--- src/rtl/motor_pkg.sv ---
// rtl/motor_pkg.sv - shared constants for the eight-channel step-pulse generator
package motor_pkg;

    localparam int N_CH   = 8;
    localparam int PEND_W = 4;

    localparam logic [1:0] ST_IDLE = 2'd0;
    localparam logic [1:0] ST_HIGH = 2'd1;
    localparam logic [1:0] ST_LOW  = 2'd2;

endpackage

--- src/rtl/motor_pls_chan.sv ---
// rtl/motor_pls_chan.sv - one step-pulse channel: synchronisers, edge detect, timing FSM, optional pending queue
// Optional request queue enabled by defining MOTOR_PLS_QUEUE_EN.
module motor_pls_chan
    import motor_pkg::*;
#(
    parameter int PLS_HIGH = 50,
    parameter int PLS_LOW  = 50,
    parameter int CNT_W    = 8
) (
    input  logic clk,
    input  logic rst_n,
    input  logic strobe,
    input  logic enable,
    output logic pls,
    output logic busy,
    output logic overrun
);

    localparam logic [CNT_W-1:0] HIGH_LOAD = CNT_W'(PLS_HIGH - 1);
    localparam logic [CNT_W-1:0] LOW_LOAD  = CNT_W'(PLS_LOW - 1);

    logic [2:0]       pls_sync;
    logic [1:0]       en_sync;
    logic [1:0]       state;
    logic [CNT_W-1:0] cnt;
    logic             req;
    logic             en;
    logic             terminal;
    logic             have_pend;
    logic             queue_full;

    always_ff @(posedge clk or negedge rst_n) begin
        if (!rst_n) begin
            pls_sync <= '0;
            en_sync  <= '0;
        end else begin
            pls_sync <= {pls_sync[1:0], strobe};
            en_sync  <= {en_sync[0], enable};
        end
    end

    assign req      = pls_sync[1] & ~pls_sync[2];
    assign en       = en_sync[1];
    assign terminal = (state == ST_LOW) && (cnt == '0);

`ifdef MOTOR_PLS_QUEUE_EN
    logic [PEND_W-1:0] pending;

    assign have_pend  = (pending != '0);
    assign queue_full = &pending;

    // A dequeue and a new request in the same terminal cycle cancel out.
    always_ff @(posedge clk or negedge rst_n) begin
        if (!rst_n) begin
            pending <= '0;
        end else if (!en) begin
            pending <= '0;
        end else if (terminal && have_pend) begin
            if (!req) pending <= pending - 1'b1;
        end else if (req && (state != ST_IDLE) && !terminal && !queue_full) begin
            pending <= pending + 1'b1;
        end
    end
`else
    assign have_pend  = 1'b0;
    assign queue_full = 1'b1;
`endif

    always_ff @(posedge clk or negedge rst_n) begin
        if (!rst_n) begin
            state   <= ST_IDLE;
            cnt     <= '0;
            overrun <= 1'b0;
        end else if (!en) begin
            state   <= ST_IDLE;
            cnt     <= '0;
            overrun <= 1'b0;
        end else begin
            if (req && (state != ST_IDLE) && !terminal && queue_full)
                overrun <= 1'b1;
            case (state)
                ST_IDLE: begin
                    if (req) begin
                        state <= ST_HIGH;
                        cnt   <= HIGH_LOAD;
                    end
                end
                ST_HIGH: begin
                    if (cnt == '0) begin
                        state <= ST_LOW;
                        cnt   <= LOW_LOAD;
                    end else begin
                        cnt <= cnt - 1'b1;
                    end
                end
                ST_LOW: begin
                    if (cnt == '0) begin
                        if (have_pend || req) begin
                            state <= ST_HIGH;
                            cnt   <= HIGH_LOAD;
                        end else begin
                            state <= ST_IDLE;
                        end
                    end else begin
                        cnt <= cnt - 1'b1;
                    end
                end
                default: begin
                    state <= ST_IDLE;
                    cnt   <= '0;
                end
            endcase
        end
    end

    assign pls  = (state == ST_HIGH);
    assign busy = (state != ST_IDLE);

endmodule

--- src/rtl/motor_pls_gen.sv ---
// rtl/motor_pls_gen.sv - eight independent step-pulse channels fed by asynchronous strobes and enables
// Optional request queue enabled by defining MOTOR_PLS_QUEUE_EN.
module motor_pls_gen
    import motor_pkg::*;
#(
    parameter int PLS_HIGH = 50,
    parameter int PLS_LOW  = 50,
    parameter int CNT_W    = 8
) (
    input  logic            CLK,
    input  logic            nRST,
    input  logic [N_CH-1:0] gStateCmd,
    input  logic [N_CH-1:0] gPlsCmd,
    output logic [N_CH-1:0] MotorPls,
    output logic [N_CH-1:0] MotorBusy,
    output logic [N_CH-1:0] PlsOverrun
);

    for (genvar g = 0; g < N_CH; g++) begin : g_chan
        motor_pls_chan #(
            .PLS_HIGH (PLS_HIGH),
            .PLS_LOW  (PLS_LOW),
            .CNT_W    (CNT_W)
        ) u_chan (
            .clk     (CLK),
            .rst_n   (nRST),
            .strobe  (gPlsCmd[g]),
            .enable  (gStateCmd[g]),
            .pls     (MotorPls[g]),
            .busy    (MotorBusy[g]),
            .overrun (PlsOverrun[g])
        );
    end

endmodule
--- config.mk ---
export PLATFORM = asap7
export DESIGN_NAME = motor_pls_gen
export DESIGN_NICKNAME = d
export VERILOG_FILES = /design/src/rtl/motor_pkg.sv /design/src/rtl/motor_pls_chan.sv /design/src/rtl/motor_pls_gen.sv
export SDC_FILE = /design/constraint.sdc
export NUM_CORES = 1
export LEC_CHECK = 0
export ABC_AREA = 1
export BUFFER_PORTS_ARGS = -buffer_cell BUFx4_ASAP7_75t_R
export CELL_PAD_IN_SITES_DETAIL_PLACEMENT = 2
export CELL_PAD_IN_SITES_GLOBAL_PLACEMENT = 2
export CORE_MARGIN = 1
export CORE_UTILIZATION = 43
export CORNER = BC
export CTS_BUF_LIST = BUFx4_ASAP7_75t_R BUFx8_ASAP7_75t_R
export DETAILED_ROUTE_END_ITERATION = 8
export PLACE_DENSITY = 0.83
export RECOVER_POWER = 100
export SLEW_MARGIN = 20
export SYNTH_ARGS = -nofsm -noshare
export SYNTH_HDL_FRONTEND = slang
export SYNTH_SLANG_ARGS = --single-unit
--- constraint.sdc ---
# times in ps, capacitances in fF
create_clock -name CLK -period 240 [get_ports CLK]
set_clock_uncertainty 15 [all_clocks]
set_input_delay 12 -clock CLK [delete_from_list [all_inputs] [get_ports CLK]]
set_output_delay 12 -clock CLK [all_outputs]
set_load 2 [all_outputs]
==> run summary, run 1 <==
IO Pins - 42
maximum number of pins on one net before global-route repair - 43
Synth area leader - DFFASRHQNx1_ASAP7_75t_R
effective utilization at floorplan - 43.6%
relative contribution of the clock network to total power - 18.4%
Post-DP HPWL - 1420 um
Row Count - 58
Tmin final - 217 ps
relative contribution of sequential cells to total power - 25.3%
layout overhead on the synthesized area - 20.3%
number of register bits inferred by synthesis - 128
aggregate negative setup slack - 0 ps
hold crit path type - in -> reg
PortBufs - 41
cell at the root of the clock tree - BUFx4_ASAP7_75t_R
GR Layer Usage M4 - 1.86%
quantity of gates resized following cts - 0
worst-case headroom to the max-slew limit - 53.9%
number of hold violations in the final report - 0
Std-Cell Core Area - 248 um2
switching power summed over all nets - 0.00193 W
cell internal power dissipation - 0.00204 W
most numerous cell in the Yosys netlist - DFFASRHQNx1_ASAP7_75t_R
setup fix buffers added after clock tree synthesis - 0
average wire per cell in the routed design - 2.08 um
vias post-DR - 7353
peak supply drop - 11.9 mV
critical path class - reg -> reg
unrepaired setup endpoints after global routing - false
Setup crit end kind - flip-flop
number of antenna cells inserted - 0
area after detailed placement - 120 um2
Achievable Freq - 4600 MHz
number of violations of the max-capacitance limit - 0
floorplan die width - 17.9 um
fraction of layout cells with a size suffix above 1 - 27.7%
Sequential Area - 48.5 um2
net switching share of the total power - 48.6%
Yosys warning count - 1
number of antenna-violating nets in the routed design - 0
final critical-path share of the clock period - 90.5%
result of the run - complete, no violations
global-route wire length before repair - 4010 um
total clock sinks - 128
final routed wirelength across all metal layers - 2420 um
cell count after synthesis - 781
Max H-tree Level - 4
average cell area after synthesis - 0.138 um2
area of the multi-input gates - 50.3 um2
count of fill cells added during filler insertion - 1725
Routability Congestion - 0.530
post-synth top area share - 44.9%
maximum fanout along the worst path - 6
share of flip-flops with an asynchronous set or reset - 100%
hold slack - 3.49 ps
count of pins over their slew limit - 0
Setup crit start kind - flip-flop
Vias per Instance - 6.30
clock network latency to the later pin of the worst-skew pair - 59 ps
Die Ht - 17.9 um
clock transition at the registers of the reported paths - 16 ps
grt peak-use layer - M3
Worst Slack Setup Final - 22.7 ps
maximum clock path buffer count - 2
M2 demand-to-capacity share in global routing - 21.4%
M3 Use GR - 21.7%
total power divided by cell area - 30500 mW/mm2
overall global routing resource usage - 9.70%
WP data arrival - 244 ps
number of clock buffers inserted by TritonCTS - 17
Synth area leaders - DFFASRHQNx1_ASAP7_75t_R (45%), NAND2x1_ASAP7_75t_R (9.2%), AOI21x1_ASAP7_75t_R (7.8%), INVx1_ASAP7_75t_R (4.7%), OAI21x1_ASAP7_75t_R (4.6%)
number of design-rule violations left by the first detailed-router iteration - 96
TritonCTS clock tree - done
Worst-Margin Slew - 147 ps
Worst Setup Slack post-DPL - 46.2 ps
Worst Path Required - 267 ps
Design Area, Final - 130 um2
combinational cell fraction of total power - 56.4%
hold-fix buffer count after cts - 91
share of the yosys chip area belonging to registers - 44.9%
DRC Markers - 0
number of unique standard cell types used by synthesis - 26
leakage - 62.8 nW
via count of the first global-routing pass - 7494
number of failing setup endpoints in the final timing report - 0
drt pass-1 iters - 4
# nets final - 1056
floorplan die area - 319 um2
Primary FF master, synth - DFFASRHQNx1_ASAP7_75t_R
total grt overflow - 0
Commonest cells post-synth - DFFASRHQNx1_ASAP7_75t_R (128), INVx1_ASAP7_75t_R (116), NAND2x1_ASAP7_75t_R (114), AOI21x1_ASAP7_75t_R (72), NOR2x1_ASAP7_75t_R (54)
Mapped Area - 108 um2
-- logic make-up after synthesis --
logic type | synth area share (%)
other cells | 0.0404
compound gates | 19.5
simple gates | 25.4
flops | 44.9
xor+xnor | 2.37
buf+inv | 7.78
-- flip-flops by register name, summed over array words and instances (netlist names) --
name and count:
g_chan.u_chan.cnt 64, g_chan.u_chan.en_sync 16, g_chan.u_chan.overrun 8, g_chan.u_chan.state 16, g_chan.u_chan.pls_sync 24
-- worst max-delay path, stage by stage (launching register included) --
cell	delay (ps)
DFFASRHQNx1_ASAP7_75t_R	61
INVx1_ASAP7_75t_R	19
NOR2x1_ASAP7_75t_R	16
NOR2x1_ASAP7_75t_R	23
INVx1_ASAP7_75t_R	21
NAND2x1_ASAP7_75t_R	13
INVx1_ASAP7_75t_R	11
OAI21x1_ASAP7_75t_R	10
AOI21x1_ASAP7_75t_R	10
-- cell usage in the layout (no fill, tap or decap), types with 14 or more instances in the layout --
cell                       n
INVx1_ASAP7_75t_R        128
DFFASRHQNx1_ASAP7_75t_R  128
TIEHIx1_ASAP7_75t_R      128
NAND2x1_ASAP7_75t_R      123
BUFx2_ASAP7_75t_R         95
AOI21x1_ASAP7_75t_R       72
NOR2x1_ASAP7_75t_R        59
AO21x1_ASAP7_75t_R        45
OAI21x1_ASAP7_75t_R       43
BUFx4_ASAP7_75t_R         42
AND2x2_ASAP7_75t_R        25
OA21x2_ASAP7_75t_R        25
OR2x2_ASAP7_75t_R         20
BUFx8_ASAP7_75t_R         16
XOR2x2_ASAP7_75t_R        14
-- power by group through the flow --
stage	Combinational (W)	Clock, W	Sequential, W
floorplan	0.00201	0	0.000999
global placement	0.00222	0	0.00102
detailed placement	0.00223	0	0.00102
CTS	0.00227	0.000729	0.00101
global route	0.00235	0.000758	0.00102
finish	0.00224	0.000728	0.00100
-- through the flow --
stage / std cells / power [W] / util (%)
finish: 1167 / 0.00397 / 52.5
floorplan: 908 / 0.00301 / -
CTS: 1167 / 0.00401 / 53.0
detailed placement: 1044 / 0.00326 / 48.4
global placement: 1044 / 0.00324 / 48.4
global route: 1167 / 0.00413 / 52.5
-- routing by layer --
metal,routed length [um],share of wire [%]
M6,0,0
M2,918,38
M4,129,5.3
M3,1330,55
M5,44,1.8
M7,0,0
-- cell type report --
type	count	share of cell area (%)
multi-input combinational	487	38.7
sequential	128	37.3
timing repair buffer	143	9.01
inverter	133	4.54
tie	128	4.30
tap	116	2.60
clock buffer	17	2.23
clock inverter	15	1.34
-- path summary, 6_finish.rpt --
kind	to	start	depth (start not counted)	slack, ps
max in group asynchronous	g_chan[2].u_chan.pls_sync[2]	nRST	6	95
min in group asynchronous	g_chan[4].u_chan.overrun	nRST	5	9
min reg2reg	g_chan[7].u_chan.pls_sync[1]	g_chan[7].u_chan.pls_sync[0]	1	13
min	g_chan[4].u_chan.pls_sync[0]	gPlsCmd[4]	6	3
max reg2reg	g_chan[3].u_chan.cnt[3]	g_chan[3].u_chan.state[0]	8	23
max	g_chan[3].u_chan.cnt[3]	g_chan[3].u_chan.state[0]	8	23
(Power assumes the default switching activity.)
==> run 2: changes to the inputs <==
==> constraint.sdc (replaced) <==
# times in ps, capacitances in fF
create_clock -name CLK -period 240 [get_ports CLK]
set_clock_uncertainty 15 [all_clocks]
set_input_delay 24 -clock CLK [delete_from_list [all_inputs] [get_ports CLK]]
set_output_delay 24 -clock CLK [all_outputs]
set_load 2 [all_outputs]
==> run 2 against run 1 <==
Against the previous run:
- total power is 0.36% lower
- global-route usage is 0.29 points lower
- combinational power hardly changed
- cell count is 0.94% lower
- worst hold slack worse by 0.27 ps
- non-clock buffer count is 11 lower
- sequential share of layout area is 0.35 points higher
- largest cell class unchanged
- largest power group unchanged
==> run summary, run 2 (synthesis gave the netlist of run 1 again) <==
result of the run - complete, no violations
quantity of gates resized following cts - 0
number of clock buffers inserted by TritonCTS - 17
aggregate negative setup slack - 0 ps
layout overhead on the synthesized area - 19.2%
count of fill cells added during filler insertion - 1737
cell at the root of the clock tree - BUFx4_ASAP7_75t_R
Worst-Margin Slew - 138 ps
clock network latency to the later pin of the worst-skew pair - 61 ps
area of the multi-input gates - 50.3 um2
floorplan die width - 17.9 um
Sequential Area - 48.5 um2
flip-flop count of the largest register, all copies and words added - 64
Hold Path Stages - 5
effective utilization at floorplan - 43.6%
# nets final - 1045
global-route wire length before repair - 3860 um
launch instance of the worst min-delay path - gStateCmd[7]
number of hold violations in the final report - 0
PortBufs - 41
Design Area, Final - 129 um2
worst hold path endpoint - g_chan[7].u_chan.en_sync[0]
total clock sinks - 128
largest registers - g_chan.u_chan.cnt (64), g_chan.u_chan.pls_sync (24)
Max H-tree Level - 4
peak supply drop - 12.3 mV
area after detailed placement - 120 um2
Std-Cell Core Area - 248 um2
Pwr Total - 0.00395 W
Worst Reg-to-Reg Cells - 6
worst-case headroom to the max-slew limit - 56.8%
critical register-to-register path endpoint - g_chan[4].u_chan.cnt[1]
TritonCTS clock tree - done
number of antenna cells inserted - 0
Worst Path Required - 201 ps
WP data arrival - 188 ps
leakage - 62.4 nW
unrepaired setup endpoints after global routing - false
number of violations of the max-capacitance limit - 0
maximum clock path buffer count - 2
Vias per Instance - 6.23
IO Pins - 42
Setup crit start kind - flip-flop
worst r2r src - g_chan[4].u_chan.cnt[2]
Tmin final - 227 ps
Worst Slack Setup Final - 13.2 ps
Row Count - 58
number of antenna-violating nets in the routed design - 0
maximum fanout along the worst path - 5
clock transition at the registers of the reported paths - 12 ps
most frequent cells in the layout - DFFASRHQNx1_ASAP7_75t_R (128), TIEHIx1_ASAP7_75t_R (128), INVx1_ASAP7_75t_R (123), NAND2x1_ASAP7_75t_R (122), BUFx2_ASAP7_75t_R (84)
Largest Register - g_chan.u_chan.cnt
Post-DP HPWL - 1470 um
number of design-rule violations left by the first detailed-router iteration - 93
critical path class - reg -> out
total power divided by cell area - 30700 mW/mm2
via count of the first global-routing pass - 7403
final routed wirelength across all metal layers - 2360 um
overall global routing resource usage - 9.41%
vias post-DR - 7199
Achievable Freq - 4410 MHz
number of failing setup endpoints in the final timing report - 0
DRC Markers - 0
Worst Setup Slack post-DPL - 48.0 ps
Die Ht - 17.9 um
average wire per cell in the routed design - 2.04 um
Worst setup startpoint - g_chan[5].u_chan.state[0]
drt pass-1 iters - 3
fraction of layout cells with a size suffix above 1 - 27.5%
Setup crit end kind - output pin
final critical-path share of the clock period - 94.5%
floorplan die area - 319 um2
Routability Congestion - 0.527
R2R Setup Slk - 24 ps
hold crit path type - in -> reg
count of pins over their slew limit - 0
maximum number of pins on one net before global-route repair - 38
total grt overflow - 0
## run 2: changes by cell type in the layout (fill, tap and decap cells not counted), sizes merged
| cell | delta |
|---|---|
| BUF | -10 |
| CKINVDC | -2 |
| INV | +1 |
## run 2: how the worst max path moves through the flow
| stage | to | cells after the start |
|---|---|---|
| after detailed placement | g_chan[5].u_chan.cnt[7] | 6 |
| final | MotorPls[5] | 4 |
| after CTS | MotorPls[4] | 4 |
| after floorplan | g_chan[7].u_chan.cnt[7] | 6 |
| after global routing | MotorPls[5] | 4 |
| after global placement | g_chan[5].u_chan.cnt[5] | 6 |
## run 2: layout make-up
class / instances / share of cell area [%]
Tap cell: 116 / 2.62
Timing Repair Buffer: 132 / 8.47
Sequential cell: 128 / 37.6
Tie cell: 128 / 4.34
Clock inverter: 14 / 0.859
Multi-Input combinational cell: 487 / 39.0
Inverter: 133 / 4.64
Clock buffer: 18 / 2.39
## run 2: critical path, cell delays in order (launching register included)
cell                     delay [ps]
DFFASRHQNx1_ASAP7_75t_R          56
INVx1_ASAP7_75t_R                17
NAND2x1_ASAP7_75t_R              23
INVx1_ASAP7_75t_R                11
BUFx4_ASAP7_75t_R                21
## run 2: per-stage QoR
stage | hold slack, ps | utilization, % | cells
after global routing | 1.05 | 52.0 | 1156
after global placement | 15.2 | 48.4 | 1043
after CTS | 0.497 | 52.4 | 1154
after detailed placement | 15.3 | 48.4 | 1043
after floorplan | -7.90 | - | 908
final | 3.22 | 52.0 | 1156
## run 2: report_power, final
| group | switching [W] | internal, W | total, W |
|---|---|---|---|
| registers | 0.000197 | 0.000808 | 0.00101 |
| logic | 0.00135 | 0.000879 | 0.00223 |
| clock network | 0.000356 | 0.000362 | 0.000718 |
| total | 0.00191 | 0.00205 | 0.00395 |
## run 2: metal layers
layer,up-vias,global-route usage [%],part of all wire (%),routed length (um)
M2,4124,20.4,38,899
M6,0,0,0,0
M3,251,21.2,55,1300
M1,2783,-,-,-
M5,0,1.69,1.6,38
M4,41,2.33,5.2,122
M7,-,0,0,0
## run 2: repair_timing
item                       4_1_cts  5_1_grt
setup buffers                    0        1
hold buffers                    79        1
hold endpoints to repair        64        1
setup endpoints to repair        0        1
==> run 3: changes to the inputs <==
==> constraint.sdc (replaced) <==
# times in ps, capacitances in fF
create_clock -name CLK -period 215 [get_ports CLK]
set_clock_uncertainty 15 [all_clocks]
set_input_delay 21.5 -clock CLK [delete_from_list [all_inputs] [get_ports CLK]]
set_output_delay 21.5 -clock CLK [all_outputs]
set_load 2 [all_outputs]
==> run 3 against run 2 <==
Against the previous run:
- clock-buffer cell count is 1 lower
- critical path type is now reg -> reg
- largest cell class unchanged
- die area stayed put
- cell count is 1.5% higher
- wire length is 5.8% higher
- register-to-register slack worse by 22 ps
==> run summary, run 3 (synthesis gave the netlist of run 1 again) <==
result of the run - complete, no violations
net switching share of the total power - 48.8%
Achievable Freq - 4700 MHz
Setup crit start kind - flip-flop
Worst Reg-to-Reg Cells - 6
layout overhead on the synthesized area - 21.1%
final routed wirelength across all metal layers - 2500 um
via count of the first global-routing pass - 7523
final critical-path share of the clock period - 99.0%
clock transition at the registers of the reported paths - 16 ps
vias post-DR - 7426
Routability Congestion - 0.534
maximum fanout along the worst path - 5
PortBufs - 41
maximum number of pins on one net before global-route repair - 38
Post-DP HPWL - 1500 um
critical path class - reg -> reg
switching power summed over all nets - 0.00220 W
drt pass-1 iters - 4
cell internal power dissipation - 0.00230 W
effective utilization at floorplan - 43.6%
R2R Setup Slk - 2 ps
number of hold violations in the final report - 0
# nets final - 1062
Setup crit end kind - flip-flop
average wire per cell in the routed design - 2.13 um
fraction of layout cells with a size suffix above 1 - 29.8%
Hold Path Stages - 6
total clock sinks - 128
cell at the root of the clock tree - BUFx4_ASAP7_75t_R
highest signal layer in the routed design - M5
WP data arrival - 240 ps
leakage - 64.3 nW
count of pins over their slew limit - 0
TritonCTS clock tree - done
count of fill cells added during filler insertion - 1716
length of routed M3 wiring - 1410 um
number of design-rule violations left by the first detailed-router iteration - 108
launch instance of the worst min-delay path - gPlsCmd[0]
worst r2r src - g_chan[4].u_chan.cnt[0]
relative contribution of the clock network to total power - 18.0%
combinational cell fraction of total power - 57.1%
fin util - 52.9%
Die Ht - 17.9 um
most frequent cells in the layout - DFFASRHQNx1_ASAP7_75t_R (128), TIEHIx1_ASAP7_75t_R (128), NAND2x1_ASAP7_75t_R (119), INVx1_ASAP7_75t_R (115), BUFx2_ASAP7_75t_R (92)
Row Count - 58
flip-flop count of the largest register, all copies and words added - 64
Largest Register - g_chan.u_chan.cnt
Worst-Margin Slew - 143 ps
Vias per Instance - 6.33
aggregate negative setup slack - 0 ps
Tmin final - 213 ps
peak supply drop - 14.8 mV
M2 layer wirelength in the final routing - 941 um
number of violations of the max-capacitance limit - 0
number of failing setup endpoints in the final timing report - 0
Detail Route M4 WL - 112 um
hold crit path type - in -> reg
relative contribution of sequential cells to total power - 25.0%
worst-case headroom to the max-slew limit - 55.2%
clock network latency to the later pin of the worst-skew pair - 59 ps
Std-Cell Core Area - 248 um2
IO Pins - 42
Worst Path Required - 242 ps
floorplan die width - 17.9 um
worst hold path endpoint - g_chan[0].u_chan.pls_sync[0]
largest registers - g_chan.u_chan.cnt (64), g_chan.u_chan.pls_sync (24)
number of clock buffers inserted by TritonCTS - 17
DRC Markers - 0
maximum clock path buffer count - 2
number of antenna-violating nets in the routed design - 0
floorplan die area - 319 um2
global-route wire length before repair - 3840 um
Pwr Total - 0.00450 W
critical register-to-register path endpoint - g_chan[4].u_chan.cnt[1]
total grt overflow - 0
Max H-tree Level - 4
number of antenna cells inserted - 0
total power divided by cell area - 34300 mW/mm2
overall global routing resource usage - 9.24%
run 3: worst max-delay path by stage:
stage / start / to / slack [ps] / depth (start not counted)
after detailed placement: g_chan[7].u_chan.cnt[0] / g_chan[7].u_chan.cnt[7] / 22 / 6
after floorplan: g_chan[7].u_chan.cnt[0] / g_chan[7].u_chan.cnt[7] / 32 / 6
after global routing: g_chan[4].u_chan.state[1] / MotorPls[4] / -1 / 3
after CTS: g_chan[1].u_chan.state[1] / MotorPls[1] / 1 / 3
final: g_chan[4].u_chan.cnt[0] / g_chan[4].u_chan.cnt[1] / 2 / 6
after global placement: g_chan[6].u_chan.cnt[0] / g_chan[6].u_chan.overrun / 24 / 6
run 3: through the flow:
| stage | hold WS, ps | setup slack [ps] | std cells | cell area, um2 |
|---|---|---|---|---|
| after floorplan | -10.4 | 31.8 | 908 | 114 |
| after global placement | 12.7 | 23.8 | 1047 | 120 |
| after detailed placement | 12.8 | 21.5 | 1047 | 120 |
| after CTS | 2.16 | 0.952 | 1167 | 131 |
| after global routing | 8.32 | -1.01 | 1173 | 131 |
| final | 11.6 | 2.21 | 1173 | 131 |
run 3: timing repair:
item | in CTS | in global routing
setup buffers | 3 | 6
resized for setup | 0 | 2
setup endpoints to repair | 3 | 6
endpoints found under the hold margin | 88 | 0
hold buffers | 85 | 0
run 3: power groups by stage:
| stage | clock network, W | logic [W] | registers [W] |
|---|---|---|---|
| floorplan | 0 | 0.00225 | 0.00112 |
| global placement | 0 | 0.00248 | 0.00114 |
| detailed placement | 0 | 0.00250 | 0.00114 |
| CTS | 0.000814 | 0.00255 | 0.00113 |
| global route | 0.000844 | 0.00269 | 0.00114 |
| finish | 0.000808 | 0.00257 | 0.00112 |
run 3: layout make-up:
class	instances	area, um2	share of cell area [%]
sequential	128	48.5	37.0
tap	116	3.38	2.58
inverter	133	6.09	4.65
timing repair buffer	149	12.3	9.38
clock buffer	17	2.90	2.22
multi-input combinational	487	50.6	38.7
clock inverter	15	1.55	1.18
tie	128	5.60	4.27
run 3: routing by layer:
layer  vias up  track usage [%]
M7           -                0
M6           0                0
M5           0             1.85
M4          39             1.92
M3         247             20.8
M2        4323             20.2
M1        2817                -
run 3: worst max-delay path, cell delays in order (launching register included):
cell	delay, ps
DFFASRHQNx1_ASAP7_75t_R	50
NAND2x1_ASAP7_75t_R	27
NOR2x1_ASAP7_75t_R	30
NAND2x2_ASAP7_75t_R	23
NAND2x1_ASAP7_75t_R	18
AO21x1_ASAP7_75t_R	21
AOI21x1_ASAP7_75t_R	9
